[src/rtl/onewire_transceiver.sv]
// 1-Wire bus master byte engine: bus reset/presence, write byte and read byte, LSB first.
// Open-drain style: the engine only ever enables a pull-down, the pad does the rest.
`timescale 1ns/1ps
module onewire_transceiver #(
    parameter int unsigned T_RSTL   = 48000,
    parameter int unsigned T_PDS    = 7000,
    parameter int unsigned T_RSTH   = 48000,
    parameter int unsigned T_LOW1   = 600,
    parameter int unsigned T_LOW0   = 6000,
    parameter int unsigned T_SAMPLE = 1500,
    parameter int unsigned T_SLOT   = 7000,
    parameter int unsigned T_REC    = 200,
    parameter int unsigned CNT_W    = 17
) (
    input  logic       clock,
    input  logic       reset,
    input  logic       start,
    input  logic [1:0] cmd,
    input  logic [7:0] tx_byte,
    output logic [7:0] rx_byte,
    output logic       presence,
    output logic       busy,
    output logic       done,
    output logic       bus_drive_low,
    input  logic       bus_in
);
    typedef enum logic [2:0] {
        StIdle, StRstLow, StRstHigh, StSlotLow, StSlotHigh, StFinish
    } state_e;

    localparam logic [1:0] CmdReset = 2'b01;
    localparam logic [1:0] CmdWrite = 2'b10;
    localparam logic [1:0] CmdRead  = 2'b11;

    localparam logic [CNT_W-1:0] RstlEnd   = CNT_W'(T_RSTL - 1);
    localparam logic [CNT_W-1:0] PdsPoint  = CNT_W'(T_PDS);
    localparam logic [CNT_W-1:0] RsthEnd   = CNT_W'(T_RSTH - 1);
    localparam logic [CNT_W-1:0] Low1End   = CNT_W'(T_LOW1 - 1);
    localparam logic [CNT_W-1:0] Low0End   = CNT_W'(T_LOW0 - 1);
    localparam logic [CNT_W-1:0] SamplePt  = CNT_W'(T_SAMPLE);
    localparam logic [CNT_W-1:0] SlotEnd   = CNT_W'(T_SLOT + T_REC - 1);

    state_e           state_q, state_d;
    logic [CNT_W-1:0] timer_q, timer_d;
    logic [2:0]       bit_cnt_q, bit_cnt_d;
    logic [7:0]       shreg_q, shreg_d;
    logic [1:0]       cmd_q, cmd_d;
    logic [7:0]       rx_q, rx_d;
    logic             pres_q, pres_d;
    logic             pres_tmp_q, pres_tmp_d;
    logic             drive_low_q, drive_low_d;
    logic [1:0]       sync_q;
    logic             bus_s;
    logic [CNT_W-1:0] low_end;

    assign bus_s         = sync_q[1];
    assign rx_byte       = rx_q;
    assign presence      = pres_q;
    assign bus_drive_low = drive_low_q;
    // Only a write of a 0 bit stretches the low phase; read slots use the short pulse.
    assign low_end       = (cmd_q == CmdWrite && !shreg_q[0]) ? Low0End : Low1End;

    always_comb begin
        state_d    = state_q;
        timer_d    = timer_q + CNT_W'(1);
        bit_cnt_d  = bit_cnt_q;
        shreg_d    = shreg_q;
        cmd_d      = cmd_q;
        rx_d       = rx_q;
        pres_d     = pres_q;
        pres_tmp_d = pres_tmp_q;
        busy       = 1'b1;
        done       = 1'b0;
        unique case (state_q)
            StIdle: begin
                busy    = 1'b0;
                timer_d = '0;
                if (start && cmd != 2'b00) begin
                    cmd_d     = cmd;
                    shreg_d   = tx_byte;
                    bit_cnt_d = 3'd0;
                    state_d   = (cmd == CmdReset) ? StRstLow : StSlotLow;
                end
            end
            StRstLow: begin
                if (timer_q == RstlEnd) begin
                    state_d = StRstHigh;
                    timer_d = '0;
                end
            end
            StRstHigh: begin
                if (timer_q == PdsPoint) pres_tmp_d = ~bus_s;
                if (timer_q == RsthEnd) begin
                    pres_d  = pres_tmp_q;
                    state_d = StFinish;
                    timer_d = '0;
                end
            end
            StSlotLow: begin
                // Timer keeps running into the high phase: slot timing is from slot start.
                if (timer_q == low_end) state_d = StSlotHigh;
            end
            StSlotHigh: begin
                if (cmd_q == CmdRead && timer_q == SamplePt) shreg_d = {bus_s, shreg_q[7:1]};
                if (timer_q == SlotEnd) begin
                    timer_d = '0;
                    if (bit_cnt_q == 3'd7) begin
                        if (cmd_q == CmdRead) rx_d = shreg_q;
                        state_d = StFinish;
                    end else begin
                        bit_cnt_d = bit_cnt_q + 3'd1;
                        if (cmd_q == CmdWrite) shreg_d = {1'b0, shreg_q[7:1]};
                        state_d = StSlotLow;
                    end
                end
            end
            StFinish: begin
                done    = 1'b1;
                timer_d = '0;
                state_d = StIdle;
            end
            default: begin
                timer_d = '0;
                state_d = StIdle;
            end
        endcase
        drive_low_d = (state_d == StRstLow) || (state_d == StSlotLow);
    end

    always_ff @(posedge clock or negedge reset) begin
        if (!reset) begin
            state_q     <= StIdle;
            timer_q     <= '0;
            bit_cnt_q   <= 3'd0;
            shreg_q     <= 8'h00;
            cmd_q       <= 2'b00;
            rx_q        <= 8'h00;
            pres_q      <= 1'b0;
            pres_tmp_q  <= 1'b0;
            drive_low_q <= 1'b0;
            sync_q      <= 2'b11;
        end else begin
            state_q     <= state_d;
            timer_q     <= timer_d;
            bit_cnt_q   <= bit_cnt_d;
            shreg_q     <= shreg_d;
            cmd_q       <= cmd_d;
            rx_q        <= rx_d;
            pres_q      <= pres_d;
            pres_tmp_q  <= pres_tmp_d;
            drive_low_q <= drive_low_d;
            sync_q      <= {sync_q[0], bus_in};
        end
    end

endmodule

[config.mk]
export PLATFORM = asap7
export DESIGN_NAME = onewire_transceiver
export DESIGN_NICKNAME = d
export VERILOG_FILES = /design/src/rtl/onewire_transceiver.sv
export SDC_FILE = /design/constraint.sdc
export NUM_CORES = 1
export LEC_CHECK = 0
export ABC_AREA = 1
export BUFFER_PORTS_ARGS = -buffer_cell BUFx4_ASAP7_75t_R
export CAP_MARGIN = 20
export CORE_ASPECT_RATIO = 1.1
export CORE_UTILIZATION = 52
export CORNER = TC
export CTS_BUF_LIST = BUFx4_ASAP7_75t_R BUFx8_ASAP7_75t_R
export DETAILED_ROUTE_END_ITERATION = 8
export PLACE_DENSITY = 0.76
export SLEW_MARGIN = 0
export SYNTH_ARGS = -nofsm -noshare
export SYNTH_HDL_FRONTEND = slang
export SYNTH_SLANG_ARGS = --single-unit
[constraint.sdc]
# times in ps, capacitances in fF
create_clock -name clock -period 700 [get_ports clock]
set_input_delay 140 -clock clock [delete_from_list [all_inputs] [get_ports clock]]
set_output_delay 140 -clock clock [all_outputs]
set_load 2 [all_outputs]
[asap7_excerpts/config.mk]
# Some lines of asap7/config.mk
# A value set with ?= is a default, which the design's own settings replace.
export DONT_USE_CELLS          = *x1p*_ASAP7* *xp*_ASAP7*
export DONT_USE_CELLS          += SDF* ICG*
export IO_PLACER_H             ?= M4
export IO_PLACER_V             ?= M5
export PLACE_DENSITY ?= 0.60
export MIN_ROUTING_LAYER       ?= M2
export MIN_CLK_ROUTING_LAYER   ?= M4
export MAX_ROUTING_LAYER       ?= M7
[asap7_excerpts/tech.lef]
# Some lines of asap7/lef/asap7_tech_1x_201209.lef
LAYER M1
  TYPE ROUTING ;
  DIRECTION VERTICAL ;
  PITCH 0.036 ;
  WIDTH 0.018 ;
END M1
LAYER M2
  TYPE ROUTING ;
  DIRECTION HORIZONTAL ;
  WIDTH 0.018 ;
  PITCH 0.045 0.036 ;
END M2
LAYER M3
  TYPE ROUTING ;
  DIRECTION VERTICAL ;
  PITCH 0.036 ;
  WIDTH 0.018 ;
END M3
LAYER M4
  TYPE ROUTING ;
  DIRECTION HORIZONTAL ;
  PITCH 0.048 ;
  WIDTH 0.024 ;
END M4
LAYER M5
  TYPE ROUTING ;
  DIRECTION VERTICAL ;
  PITCH 0.048 ;
  WIDTH 0.024 ;
END M5
LAYER M6
  TYPE ROUTING ;
  DIRECTION HORIZONTAL ;
  PITCH 0.064 ;
  WIDTH 0.032 ;
END M6
LAYER M7
  TYPE ROUTING ;
  DIRECTION VERTICAL ;
  PITCH 0.064 ;
  WIDTH 0.032 ;
  TYPE ROUTING ;
  DIRECTION VERTICAL ;
END M7
# Some lines of asap7/lef/asap7sc7p5t_28_R_1x_220121a.lef
SITE asap7sc7p5t
  CLASS CORE ;
  SIZE 0.054 BY 0.270 ;
END asap7sc7p5t
[asap7_excerpts/setRC.tcl]
# Some lines of asap7/setRC.tcl
# Resistance in kohm and capacitance in fF, per um of wire. Final timing uses extracted values instead.
set_layer_rc -layer M2 -resistance 4.62311E-02 -capacitance 1.84542E-01
set_layer_rc -layer M3 -resistance 3.63251E-02 -capacitance 1.53955E-01
set_layer_rc -layer M4 -resistance 2.03083E-02 -capacitance 1.89434E-01
set_layer_rc -layer M5 -resistance 1.93005E-02 -capacitance 1.71593E-01
set_layer_rc -layer M6 -resistance 1.18619E-02 -capacitance 1.76146E-01
set_layer_rc -layer M7 -resistance 1.25311E-02 -capacitance 1.47030E-01
set_wire_rc -signal -resistance 3.23151E-02 -capacitance 1.73323E-01
set_wire_rc -clock -resistance 5.13971E-02 -capacitance 1.44549E-01
[asap7_excerpts/cells.lib]
/* Parts of the Liberty data used for synthesis and timing (excerpt, values as in the source).
   Cells: for some kinds of gate, the type with the most instances after synthesis of run 1. Some
   cells of the worst setup path after synthesis of run 1 are included. Some of that path's arcs
   have their delay table, in full. The other tables are samples, cut to their first index points.
   Units and nominal conditions, the same in each file, are given once. Everything else is left out.
   */
/* asap7/lib/NLDM/asap7sc7p5t_AO_RVT_TT_nldm_211120.lib.gz */
library (asap7sc7p5t_AO_RVT_TT_nldm_211120) {
  delay_model : table_lookup;
  capacitive_load_unit (1,ff);
  leakage_power_unit : "1pW";
  time_unit : "1ps";
  voltage_unit : "1V";
  input_threshold_pct_fall : 50;
  input_threshold_pct_rise : 50;
  nom_temperature : 25;
  nom_voltage : 0.7;
  output_threshold_pct_fall : 50;
  output_threshold_pct_rise : 50;
  slew_lower_threshold_pct_fall : 10;
  slew_lower_threshold_pct_rise : 10;
  slew_upper_threshold_pct_fall : 90;
  slew_upper_threshold_pct_rise : 90;
  operating_conditions (PVT_0P7V_25C) {
    process : 1;
    temperature : 25;
    voltage : 0.7;
  }
  cell (AOI21x1_ASAP7_75t_R) {
    area : 0.11664;
    leakage_power () {
      value : 126.959;
    }
    pin (Y) {
      direction : output;
      function : "(!A1 * !B) + (!A2 * !B)";
      max_capacitance : 23.04;
    }
    pin (A1) {
      direction : input;
      capacitance : 1.11252;
    }
    pin (A2) {
      direction : input;
      capacitance : 0.963289;
    }
    pin (B) {
      direction : input;
      capacitance : 1.13437;
    }
  }
}
/* asap7/lib/NLDM/asap7sc7p5t_INVBUF_RVT_TT_nldm_220122.lib.gz */
library (asap7sc7p5t_INVBUF_RVT_TT_nldm_211120) {
  lu_table_template (delay_template_7x7_x1) {
    variable_1 : input_net_transition;
    variable_2 : total_output_net_capacitance;
  }
  cell (BUFx12f_ASAP7_75t_R) {
    area : 0.26244;
    pin (Y) {
      direction : output;
      function : "A";
      max_capacitance : 368.64;
      timing () {
        related_pin : "A";
        timing_sense : positive_unate;
        timing_type : combinational;
        cell_rise (delay_template_7x7_x1) {
          index_1 ("5, 10, 20, 40, 80, 160, 320");
          index_2 ("5.76, 11.52, 23.04, 46.08, 92.16, 184.32, 368.64");
          values ( \
            "15.1862, 17.7752, 22.2719, 30.6077, 46.8387, 79.0733, 143.455", \
            "16.961, 19.547, 24.0485, 32.4115, 48.6556, 80.9249, 145.258", \
            "20.194, 22.7676, 27.2723, 35.6106, 51.8465, 84.1, 148.491", \
            "25.062, 27.7024, 32.2982, 40.6709, 56.8764, 89.1262, 153.534", \
            "31.7529, 34.5034, 39.1339, 47.5545, 63.868, 96.2138, 160.479", \
            "40.5799, 43.5814, 48.4611, 56.9025, 73.1442, 105.411, 169.9", \
            "51.7309, 55.1891, 60.4784, 69.1332, 85.4139, 117.54, 181.874" \
          );
        }
      }
    }
    pin (A) {
      direction : input;
      capacitance : 2.34288;
    }
  }
  cell (INVx1_ASAP7_75t_R) {
    area : 0.04374;
    leakage_power () {
      value : 51.1588;
    }
    pin (Y) {
      direction : output;
      function : "!A";
      max_capacitance : 46.08;
    }
    pin (A) {
      direction : input;
      capacitance : 0.619928;
    }
  }
}
/* asap7/lib/NLDM/asap7sc7p5t_SEQ_RVT_TT_nldm_220123.lib */
library (asap7sc7p5t_SEQ_RVT_TT_nldm_220123) {
  lu_table_template (delay_template_7x7) {
    variable_1 : input_net_transition;
    variable_2 : total_output_net_capacitance;
  }
  power_lut_template (passive_power_template_7x1) {
    variable_1 : input_transition_time;
  }
  cell (DFFASRHQNx1_ASAP7_75t_R) {
    area : 0.37908;
    leakage_power () {
      value : 288.555;
    }
    pin (QN) {
      direction : output;
      function : "IQN";
      max_capacitance : 46.08;
      timing () {
        related_pin : "CLK";
        timing_sense : non_unate;
        timing_type : rising_edge;
        cell_rise (delay_template_7x7) {
          index_1 ("5, 10, 20, 40, 80, 160, 320");
          index_2 ("0.72, 1.44, 2.88, 5.76, 11.52, 23.04, 46.08");
          values ( \
            "51.286, 56.4726, 65.0016, 79.1087, 103.387, 149.391, 240.437", \
            "53.0107, 58.1956, 66.7304, 80.8384, 105.117, 151.12, 242.151", \
            "56.3661, 61.5683, 70.0939, 84.197, 108.496, 154.343, 245.679", \
            "61.9452, 67.1315, 75.668, 89.7751, 114.05, 160.054, 251.087", \
            "69.8395, 75.034, 83.5705, 97.6775, 121.97, 167.944, 259.157", \
            "80.5917, 85.7686, 94.3048, 108.414, 132.658, 178.637, 269.669", \
            "94.6007, 99.7828, 108.309, 122.414, 146.703, 192.672, 283.54" \
          );
        }
      }
    }
    pin (CLK) {
      direction : input;
      capacitance : 0.462899;
      internal_power () {
        when : "(!D * !RESETN * !SETN * !QN)";
        rise_power (passive_power_template_7x1) {
          index_1 ("5, 10");
          values ( \
            "0.267014, 0.264108" \
          );
        }
      }
    }
    pin (D) {
      direction : input;
      capacitance : 0.561679;
    }
    pin (RESETN) {
      direction : input;
      capacitance : 0.73979;
    }
    pin (SETN) {
      direction : input;
      capacitance : 1.07945;
    }
    ff (IQN,IQNN) {
      clear : "!SETN";
      clocked_on : "CLK";
      next_state : "!D";
      preset : "!RESETN";
    }
  }
}
/* asap7/lib/NLDM/asap7sc7p5t_SIMPLE_RVT_TT_nldm_211120.lib.gz */
library (asap7sc7p5t_SIMPLE_RVT_TT_nldm_211120) {
  cell (NAND2x1_ASAP7_75t_R) {
    area : 0.08748;
    leakage_power () {
      value : 91.2355;
    }
    pin (Y) {
      direction : output;
      function : "(!A) + (!B)";
      max_capacitance : 46.08;
    }
    pin (A) {
      direction : input;
      capacitance : 0.990183;
    }
    pin (B) {
      direction : input;
      capacitance : 0.990331;
    }
  }
  cell (NOR2x1_ASAP7_75t_R) {
    area : 0.08748;
    leakage_power () {
      value : 82.0628;
    }
    pin (Y) {
      direction : output;
      function : "(!A * !B)";
      max_capacitance : 46.08;
    }
    pin (A) {
      direction : input;
      capacitance : 1.00136;
    }
    pin (B) {
      direction : input;
      capacitance : 1.01718;
    }
  }
}
; After elaboration in Yosys (flattened, before gate mapping)
; Index checks and enable logic that the tools add are counted.
[word_totals]
out_inout_bits = 12
elab_cells = 71
in_bits = 14
regBits = 46
[op_classes]
addsub = 2
n_bitwise = 1
muxes = 24
n_reduce_logical = 15
eq_ne = 19
[op_table]
columns = operator, count
row1 = $pmux W17 S3, 1
row2 = $mux W8, 5
row3 = $eq A17 B13 Y1 const B, 2
row4 = $mux W17, 2
row5 = $mux W3, 9
row6 = $add A17 B1 Y17 const B, 1
row7 = $eq A17 B11 Y1 const B, 1
row8 = $eq A17 B13 Y1, 1
row9 = $eq A17 B16 Y1 const B, 1
row10 = $pmux W8 S2, 1
row11 = $pmux W3 S5, 1
row12 = $mux W13, 1
row13 = $eq A3 B2 Y1 const B, 3
row14 = $eq A3 B3 Y1 const B, 3
row15 = $reduce_and A2 Y1, 4
row16 = $reduce_and A4 Y1, 2
row17 = $eq A3 B1 Y1 const B, 2
row18 = $ne A2 B2 Y1 const B, 3
row19 = $pmux W3 S2, 1
row20 = $eq A2 B2 Y1 const B, 2
row21 = $reduce_bool A2 Y1, 2
row22 = $add A3 B1 Y3 const B, 1
row23 = $logic_and A1 B1 Y1, 3
row24 = $logic_not A3 Y1, 1
row25 = other kinds (7), 8

; Depth between registers and ports, before layout
; Gate-level depths: netlist of run 1.
[depth]
word_depth = 8
mapped_depth = 10

; Worst setup path after synthesis of run 1
; No wires, ideal clock.
[synth_path]
path_type = reg-to-reg
from = reg timer_q[2]
to = reg timer_q[11]
t_arrival_ps = 274.3
setup_time_ps = 18.9
path_buffers = 1
path_stages_with_launch = 9
setup_slack_ps = 406.7
cell_sequence = DFFASRHQNx1 -> NOR2x2 -> NAND3x2 -> NOR2x2 -> NAND3x2 -> NAND2x2 -> NAND2x2 -> BUFx12f -> AND3x4
[synth_via]
elab_chain_cells = 3
word_cells_on_any_way = 6
classes_between = add/sub (1) / eq/ne (2) / mux (3)
[synth_rtl]
columns = element, line_no
row1 = start: declaration, 44  ; logic [CNT_W-1:0] timer_q, timer_d;
row2 = start signal: assignment, 144  ; timer_q <= timer_d;
row3 = "$add A17 B1 Y17, or another cell as far along", 65  ; timer_d = timer_q + CNT_W'(1);
row4 = "$mux W17, on equally long branches", "86, 93, 105"
row5 = $pmux W17 S3 (*), 74  ; unique case (state_q)
row6 = named net timer_d[11], 44
; Mark *: on every way through the listed nets, which the timed path passes. The rest lies on a longest branch.
; A chain may end at the register's enable or synchronous reset.

; Worst setup path after layout of run 1
[layout_path]
from = reg state_q[1]
to = out busy
[layout_via]
elab_chain_cells = 2
[layout_rtl]
columns = element, line_no
row1 = start: declaration, 43  ; state_e state_q, state_d;
row2 = start signal: assignment, 132  ; state_q <= StIdle;
row3 = start signal: assignment, 143  ; state_q <= state_d;
row4 = $logic_not A3 Y1, 74
row5 = $mux W1, 74
row6 = end: declaration, 22  ; output logic busy,
; No other way between the ends.

; The excerpt's cells in the synthesized netlist of run 1
[synth_cells_by_type]
columns = cell, count, total_area_um2
row1 = NAND2x1, 71, 6.211
row2 = INVx1, 56, 2.449
row3 = NOR2x1, 47, 4.112
row4 = DFFASRHQNx1, 46, 17.438
row5 = AOI21x1, 17, 1.983
row6 = BUFx12f, 1, 0.262
row7 = other types (27), 134, 15.732
row8 = all cells, 372, 48.187

; Slew, load and delay along the worst setup path after synthesis of run 1
; No wires, ideal clock.
[synth_path_start]
path_type = reg-to-reg
launch_clock_arrival_ps = 0.0
[synth_path_arcs]
columns = cell, arc, edges, input_transition_ps, load_fF, cell_delay_ps
row1 = DFFASRHQNx1, CLK -> QN, rise -> rise, 0.0, 5.39, 75.6
row2 = NOR2x2, B -> Y, rise -> fall, 60.2, 4.66, 27.8
row3 = NAND3x2, B -> Y, fall -> rise, 30.3, 5.93, 31.0
row4 = NOR2x2, B -> Y, rise -> fall, 39.8, 4.73, 23.9
row5 = NAND3x2, A -> Y, fall -> rise, 31.6, 4.17, 24.9
row6 = NAND2x2, B -> Y, rise -> fall, 33.2, 1.85, 13.2
row7 = NAND2x2, A -> Y, fall -> rise, 15.1, 7.67, 26.6
row8 = BUFx12f, A -> Y, rise -> rise, 40.9, 9.47, 26.9
row9 = AND3x4, A -> Y, rise -> rise, 13.3, 0.56, 24.4
[synth_path_end]
t_arrival_ps = 274.3
required_time_ps = 681.1
setup_slack_ps = 406.7

==> results of run 1 <==
==> state kept, by name (all words and copies together) (netlist names) <==
signal,flops
timer_q,17
rx_byte,8
shreg_q,8
bit_cnt_q,3
state_q,3
cmd_q,2
sync_q,2
bus_drive_low,1
pres_tmp_q,1
presence,1
==> logic make-up (layout without fill, tap and decap cells) <==
family	count (synthesis)	after routing	share of synthesized area, %
AND/OR/NAND/NOR	191	191	41.5
buffers and inverters	76	99	8.99
AO/OA/AOI/OAI	54	54	11.9
flip-flops	46	46	36.2
XOR/XNOR	4	4	1.33
other	1	46	0.0908
==> where the power goes <==
part / leakage, nW / switching (mW) / internal, mW / total [mW]
clock: 0.989 / 0.0263 / 0.0188 / 0.0451
sequential: 7.20 / 0.000457 / 0.0484 / 0.0489
combinational: 35.4 / 0.00530 / 0.00275 / 0.00809
==> cells in the mapped netlist, drive strengths merged <==
library cell / number / area (µm²)
AND2: 14 / 1.57
AND3: 17 / 1.95
AND4: 3 / 0.306
AND5: 1 / 0.117
AO21: 19 / 1.69
AOI21: 17 / 1.98
BUF: 10 / 1.25
DFFASRHQN: 46 / 17.4
INV: 66 / 3.08
NAND2: 75 / 6.79
NAND3: 12 / 2.19
NOR2: 52 / 4.84
NOR3: 10 / 1.60
OA21: 2 / 0.204
OA211: 1 / 0.117
OAI21: 15 / 1.75
OR2: 1 / 0.0875
OR3: 6 / 0.525
TIEHI: 1 / 0.0437
XOR2: 4 / 0.642
==> layout make-up <==
class | count | share of cell area (%)
Clock buffer | 6 | 1.26
Clock inverter | 2 | 0.268
Inverter | 66 | 5.65
Multi-Input combinational cell | 249 | 48.4
Sequential cell | 46 | 32.0
Tap cell | 74 | 3.96
Tie cell | 46 | 3.70
Timing Repair Buffer | 25 | 4.69
==> cells in the final DEF (no fill, tap or decap), types with 6 or more instances in the layout <==
master	n
AND2x2	8
AND2x4	6
AND3x1	13
AO21x1	17
AOI21x1	17
BUFx4	30
DFFASRHQNx1	46
INVx1	56
INVx2	9
NAND2x1	71
NAND3x1	10
NOR2x1	47
NOR3x1	10
OAI21x1	15
OR3x1	6
TIEHIx1	46
==> metal layers <==
| metal | vias up | track usage, % | share of wire, % |
|---|---|---|---|
| M1 | 1233 | - | - |
| M3 | 102 | 17.0 | 55 |
| M5 | 0 | 2.09 | 2.4 |
| M6 | 0 | 0 | 0 |
| M4 | 21 | 1.68 | 5.6 |
| M7 | - | 0 | 0 |
| M2 | 1669 | 17.0 | 37 |
==> path summary, 6_finish.rpt <==
kind	end	from
min	sync_q[1]	sync_q[0]
max reg2reg	timer_q[8]	state_q[2]
min in group asynchronous	cmd_q[0]	reset
max in group asynchronous	sync_q[1]	reset
max	busy	state_q[1]
min reg2reg	sync_q[1]	sync_q[0]
==> worst max-delay path: cells and delay by family (launching register included) <==
| kind | cells | cell delay, ps |
|---|---|---|
| simple gates | 2 | 55 |
| buf+inv | 1 | 33 |
| flops | 1 | 80 |
==> metrics by stage <==
step | setup WS, ps | total power [mW] | utilization [%] | cells
floorplan | 407 | 0.0545 | - | 417
global placement | 350 | 0.0585 | 58.8 | 506
detailed placement | 345 | 0.0585 | 58.8 | 506
CTS | 335 | 0.103 | 59.7 | 514
global route | 326 | 0.106 | 59.7 | 514
finish | 334 | 0.102 | 59.7 | 514
==> results.md, run 1 <==
* Total Routed Length at between 800 and 900 µm
* Length of routed wiring on M2 at 300 µm
* Fill count at roughly 530
* Worst Path Arrival at 226 ps
* Initial core utilization at between 50% and 60%
* Synth Cell Area at 48.2 µm²
* Final period util at 52.3%
* Max cap viols at 0
* Skew final at 5.85 ps
* Final Max Tran Viols at 0
* Final setup fails at 0
* Hold Fails Final Rpt at 0
* DIE WIDTH at 11.2 µm
* Reg2reg path depth at 5
* Setup CP Type: reg -> out
* Mean Syn Cell Area at approximately 0.13 µm²
* Root Buffer Master: BUFx4
* #FFs+latches synth at 46
* Flop2flop setup slack at 343 ps
* Later-pin clock latency in the skew report at 60 ps
* Worst vdd ir at 0.970 mV
* Vias at approximately 3000
* Placed Area at 53.6 µm²
* GRT Residual Overflow at 0
* Hold-fix buffers, CTS at 0
* Largest net degree at the start of global routing at 47
* Final Critical Period at around 370 ps
* Vias/cell at 5.89
* Top Ports at 26
* Slew HR at around half
* WL M4 at 45 µm
* Leakage power at 43.6 nW
* Synth cell types at 33
* CTS tree: built
* Global-route wire length before repair at between 1000 and 1500 µm
* GP Congestion at 0.545
* Final hold slack at 45.8 ps
* Tot GR Track Use at 7.80%
* Number of buffers created by CTS at 5
* IO buf count at 25
* Post-CTS Setup Repair Bufs at 0
* Final #Nets at between 400 and 500
* WP data required at 560 ps
* P&R area growth vs syn at 13.0%
* WL M3 at 441 µm
* Worst-path clk slew at 27 ps
* Ratio of cells with drive above 1 in the final layout at roughly a fifth
* Sequential fraction of the synthesis area at 36.2%
* Setup crit end kind: output port
* Vias in the first global route at 2919
* Worst hold-check path type: reg -> reg
* Die ar. at 135 µm²
* Area taken by multi-input logic gates at about 26 µm²
* Post-route DRC at 0
* Slowest stage delay, CP at 80 ps
* Status: finished clean
* Sink Count at 46
* Final Instance Area at 54.4 µm²
* CTS Buffer Depth at 2
* DIE HEIGHT at 12.1 µm
* WL/cell at 1.57 µm
* Initial DRC Count at 87
* Syn. warnings at 1
* PD cells at 1870 nW/µm²
* Num rows at 37
* Diodes inserted at 0
* HPWL Detailed at 633 µm
* Achievable Freq at 2730 MHz
* Post-Syn Instances at 372
* Slowest stage cell on the critical path: DFFASRHQNx1
* Sequential standard cell area at 17.4 µm²
* Post-CTS Resized at 0
* Crit-path max FO at 6
* Setup TNS at 0 ps
* Tightest Pin Transition at roughly 160 ps
* Hold path depth at 1
* Setup crit start kind: flop
* RSZ-0062 raised after global routing: false
* Antenna-violating nets left at 0
* Pre-Repair DR Iteration Count at 3
* Core Region at 91.2 µm²
* Sequence of cells on the critical path: AND2x2, NAND2x1, BUFx4
* Number of H-tree levels at 2
(Power assumes the default switching activity.)
==> inputs of run 2 (changes only) <==
--- a/config.mk
+++ b/config.mk
@@ -13,7 +13,7 @@
 export CORNER = TC
 export CTS_BUF_LIST = BUFx4_ASAP7_75t_R BUFx8_ASAP7_75t_R
 export DETAILED_ROUTE_END_ITERATION = 8
-export PLACE_DENSITY = 0.76
+export PLACE_DENSITY = 0.79
 export SLEW_MARGIN = 0
 export SYNTH_ARGS = -nofsm -noshare
 export SYNTH_HDL_FRONTEND = slang
==> constraint.sdc (replaced) <==
# times in ps, capacitances in fF
create_clock -name clock -period 295 [get_ports clock]
set_input_delay 59 -clock clock [delete_from_list [all_inputs] [get_ports clock]]
set_output_delay 59 -clock clock [all_outputs]
set_load 2 [all_outputs]
==> results.md, run 2 (same netlist as run 1, synthesis figures left out) <==
* Crit-path max FO at 17
* Die ar. at roughly 140 µm²
* Initial DRC Count at 60
* Flop pwr share at 48.4%
* Ratio of cells with drive above 1 in the final layout at between 20% and 30%
* Root Buffer Master: BUFx4
* Initial core utilization at 52.9%
* Placed Area at 56.5 µm²
* Number of H-tree levels at 2
* Worst vdd ir at 2.32 mV
* Vias in the first global route at about 3200
* Max cap viols at 0
* Tot GR Track Use at 8.05%
* RSZ-0062 raised after global routing: true
* Reg2reg path depth at 8
* CTS tree: built
* Layout Cells excl Fill at 554
* Diodes inserted at 0
* Setup TNS at 0 ps
* Biggest register: timer_q
* FF-to-FF End: timer_q[12]
* Skew final at roughly 4.2 ps
* GP Congestion at 0.552
* Setup crit start kind: flop
* Pre-Repair DR Iteration Count at 3
* Final period util at 97.4%
* Final setup fails at 0
* Sink Count at 46
* WP data required at around 340 ps
* Antenna-violating nets left at 0
* WL M4 at just over 40 µm
* DIE WIDTH at 11.2 µm
* Tot Pwr at 0.240 mW
* Status: finished clean
* Hold Fails Final Rpt at 0
* Int Pwr at 0.166 mW
* Slowest stage cell on the critical path: DFFASRHQNx1
* Achievable Freq at 3480 MHz
* WL M3 at 493 µm
* Hold-fix buffers, CTS at 0
* P&R area growth vs syn at 20.9%
* Final Instance Area at 58.2 µm²
* Final Critical Period at 287 ps
* IO buf count at 25
* Hold_sp: bus_in
* Max reg flops at 17
* Net Sw Power at approximately 0.074 mW
* Flop2flop setup slack at ~7.7 ps
* Clock power share at 43.7%
* CTS Buffer Depth at 2
* Switching portion of total power at 30.7%
* Length of routed wiring on M2 at 299 µm
* Worst-path clk slew at 26 ps
* Most frequent cells in the layout: NAND2x1 (71), INVx1 (55), NOR2x1 (46), DFFASRHQNx1 (46), TIEHIx1 (46)
* Hold path depth at 1
* Later-pin clock latency in the skew report at slightly below 60 ps
* Number of buffers created by CTS at 5
* GRT Residual Overflow at 0
* Leakage power at about 53 nW
* DIE HEIGHT at 12.1 µm
* Hold Path End: sync_q[0]
* Worst hold-check path type: in -> reg
* WL/cell at 1.54 µm
* Slowest stage delay, CP at 71 ps
* Tightest Pin Transition at 115 ps
* Fill count at 483
* Sequence of cells on the critical path: NOR2x2, NAND3x2, NOR2x2, NAND3x2, NAND2x2, NAND2x2, BUFx12f, AND3x4
* Most common cell after layout, fill and taps aside: NAND2x1
* PD cells at 4120 nW/µm²
* Largest net degree at the start of global routing at 47
* Reg2reg start: timer_q[2]
* Vias at 3217
* Total Routed Length at ~850 µm
* Vias/cell at 5.81
* Num rows at 37
* Top Ports at 26
* Comb power frac at 8.0%
* Slew HR at 64.0%
* Final hold slack at ~5.7 ps
* Placed Cells incl. Taps at roughly 540
* Post-route DRC at 0
* Final #Nets at 493
* Setup CP Type: reg -> reg
* Global-route wire length before repair at 1420 µm
* Worst Path Arrival at 329 ps
* Setup crit end kind: flop
* Final Max Tran Viols at 0
* Core Region at 91.2 µm²
* HPWL Detailed at 688 µm
==> run 2: worst max-delay path by stage <==
stage	start	endpoint	slack [ps]	cells after the start
2_1_floorplan	timer_q[2]	timer_q[11]	2	8
3_3_place_gp	timer_q[1]	shreg_q[3]	8	10
3_5_place_dp	timer_q[1]	shreg_q[1]	-1	10
4_1_cts	timer_q[1]	timer_q[12]	2	8
5_1_grt	timer_q[2]	timer_q[13]	-2	9
6_report	timer_q[2]	timer_q[12]	8	8
==> run 2: area by class of cell <==
type                    instances  area, µm²  area share, %
repair buffers                 65       6.28           10.8
multi-input cells             249       26.4           45.4
well taps                      74       2.16           3.70
tie cells                      46       2.01           3.45
flip-flops and latches         46       17.4           29.9
clock inverters                 2      0.146          0.250
clock buffers                   6      0.685           1.18
inverters                      66       3.09           5.31
==> run 2: metal layers <==
metal  share of wire [%]  track usage [%]  vias to the layer above
M6                     0                0                        0
M1                     -                -                     1313
M3                    58             18.9                      113
M7                     0                0                        -
M4                   4.8             1.47                       20
M5                   2.1             1.94                        0
M2                    35             16.4                     1771
==> run 2: power groups by stage <==
stage	clock network, mW	logic, mW	registers [mW]
after floorplan	0	0.00961	0.120
after global placement	0	0.0187	0.120
after detailed placement	0	0.0188	0.120
after CTS	0.107	0.0188	0.116
after global routing	0.112	0.0205	0.116
final	0.105	0.0191	0.116
==> run 2: through the flow <==
| stage | util (%) | setup slack, ps |
|---|---|---|
| final | 63.9 | 7.67 |
| after global routing | 63.9 | -1.66 |
| after CTS | 63.1 | 1.89 |
| after detailed placement | 61.9 | -1.02 |
| after global placement | 61.9 | 8.04 |
| after floorplan | - | 1.74 |
==> run 2: repair_timing <==
action                     CTS  global route
pin swaps                    1             9
setup buffers                2             6
setup endpoints to repair    2            30
resized for setup            0             3
==> run 2: critical path, delay by kind of cell (launching register included) <==
family        cells  cell delay (ps)
simple gates      7              168
flops             1               71
buf+inv           1               24
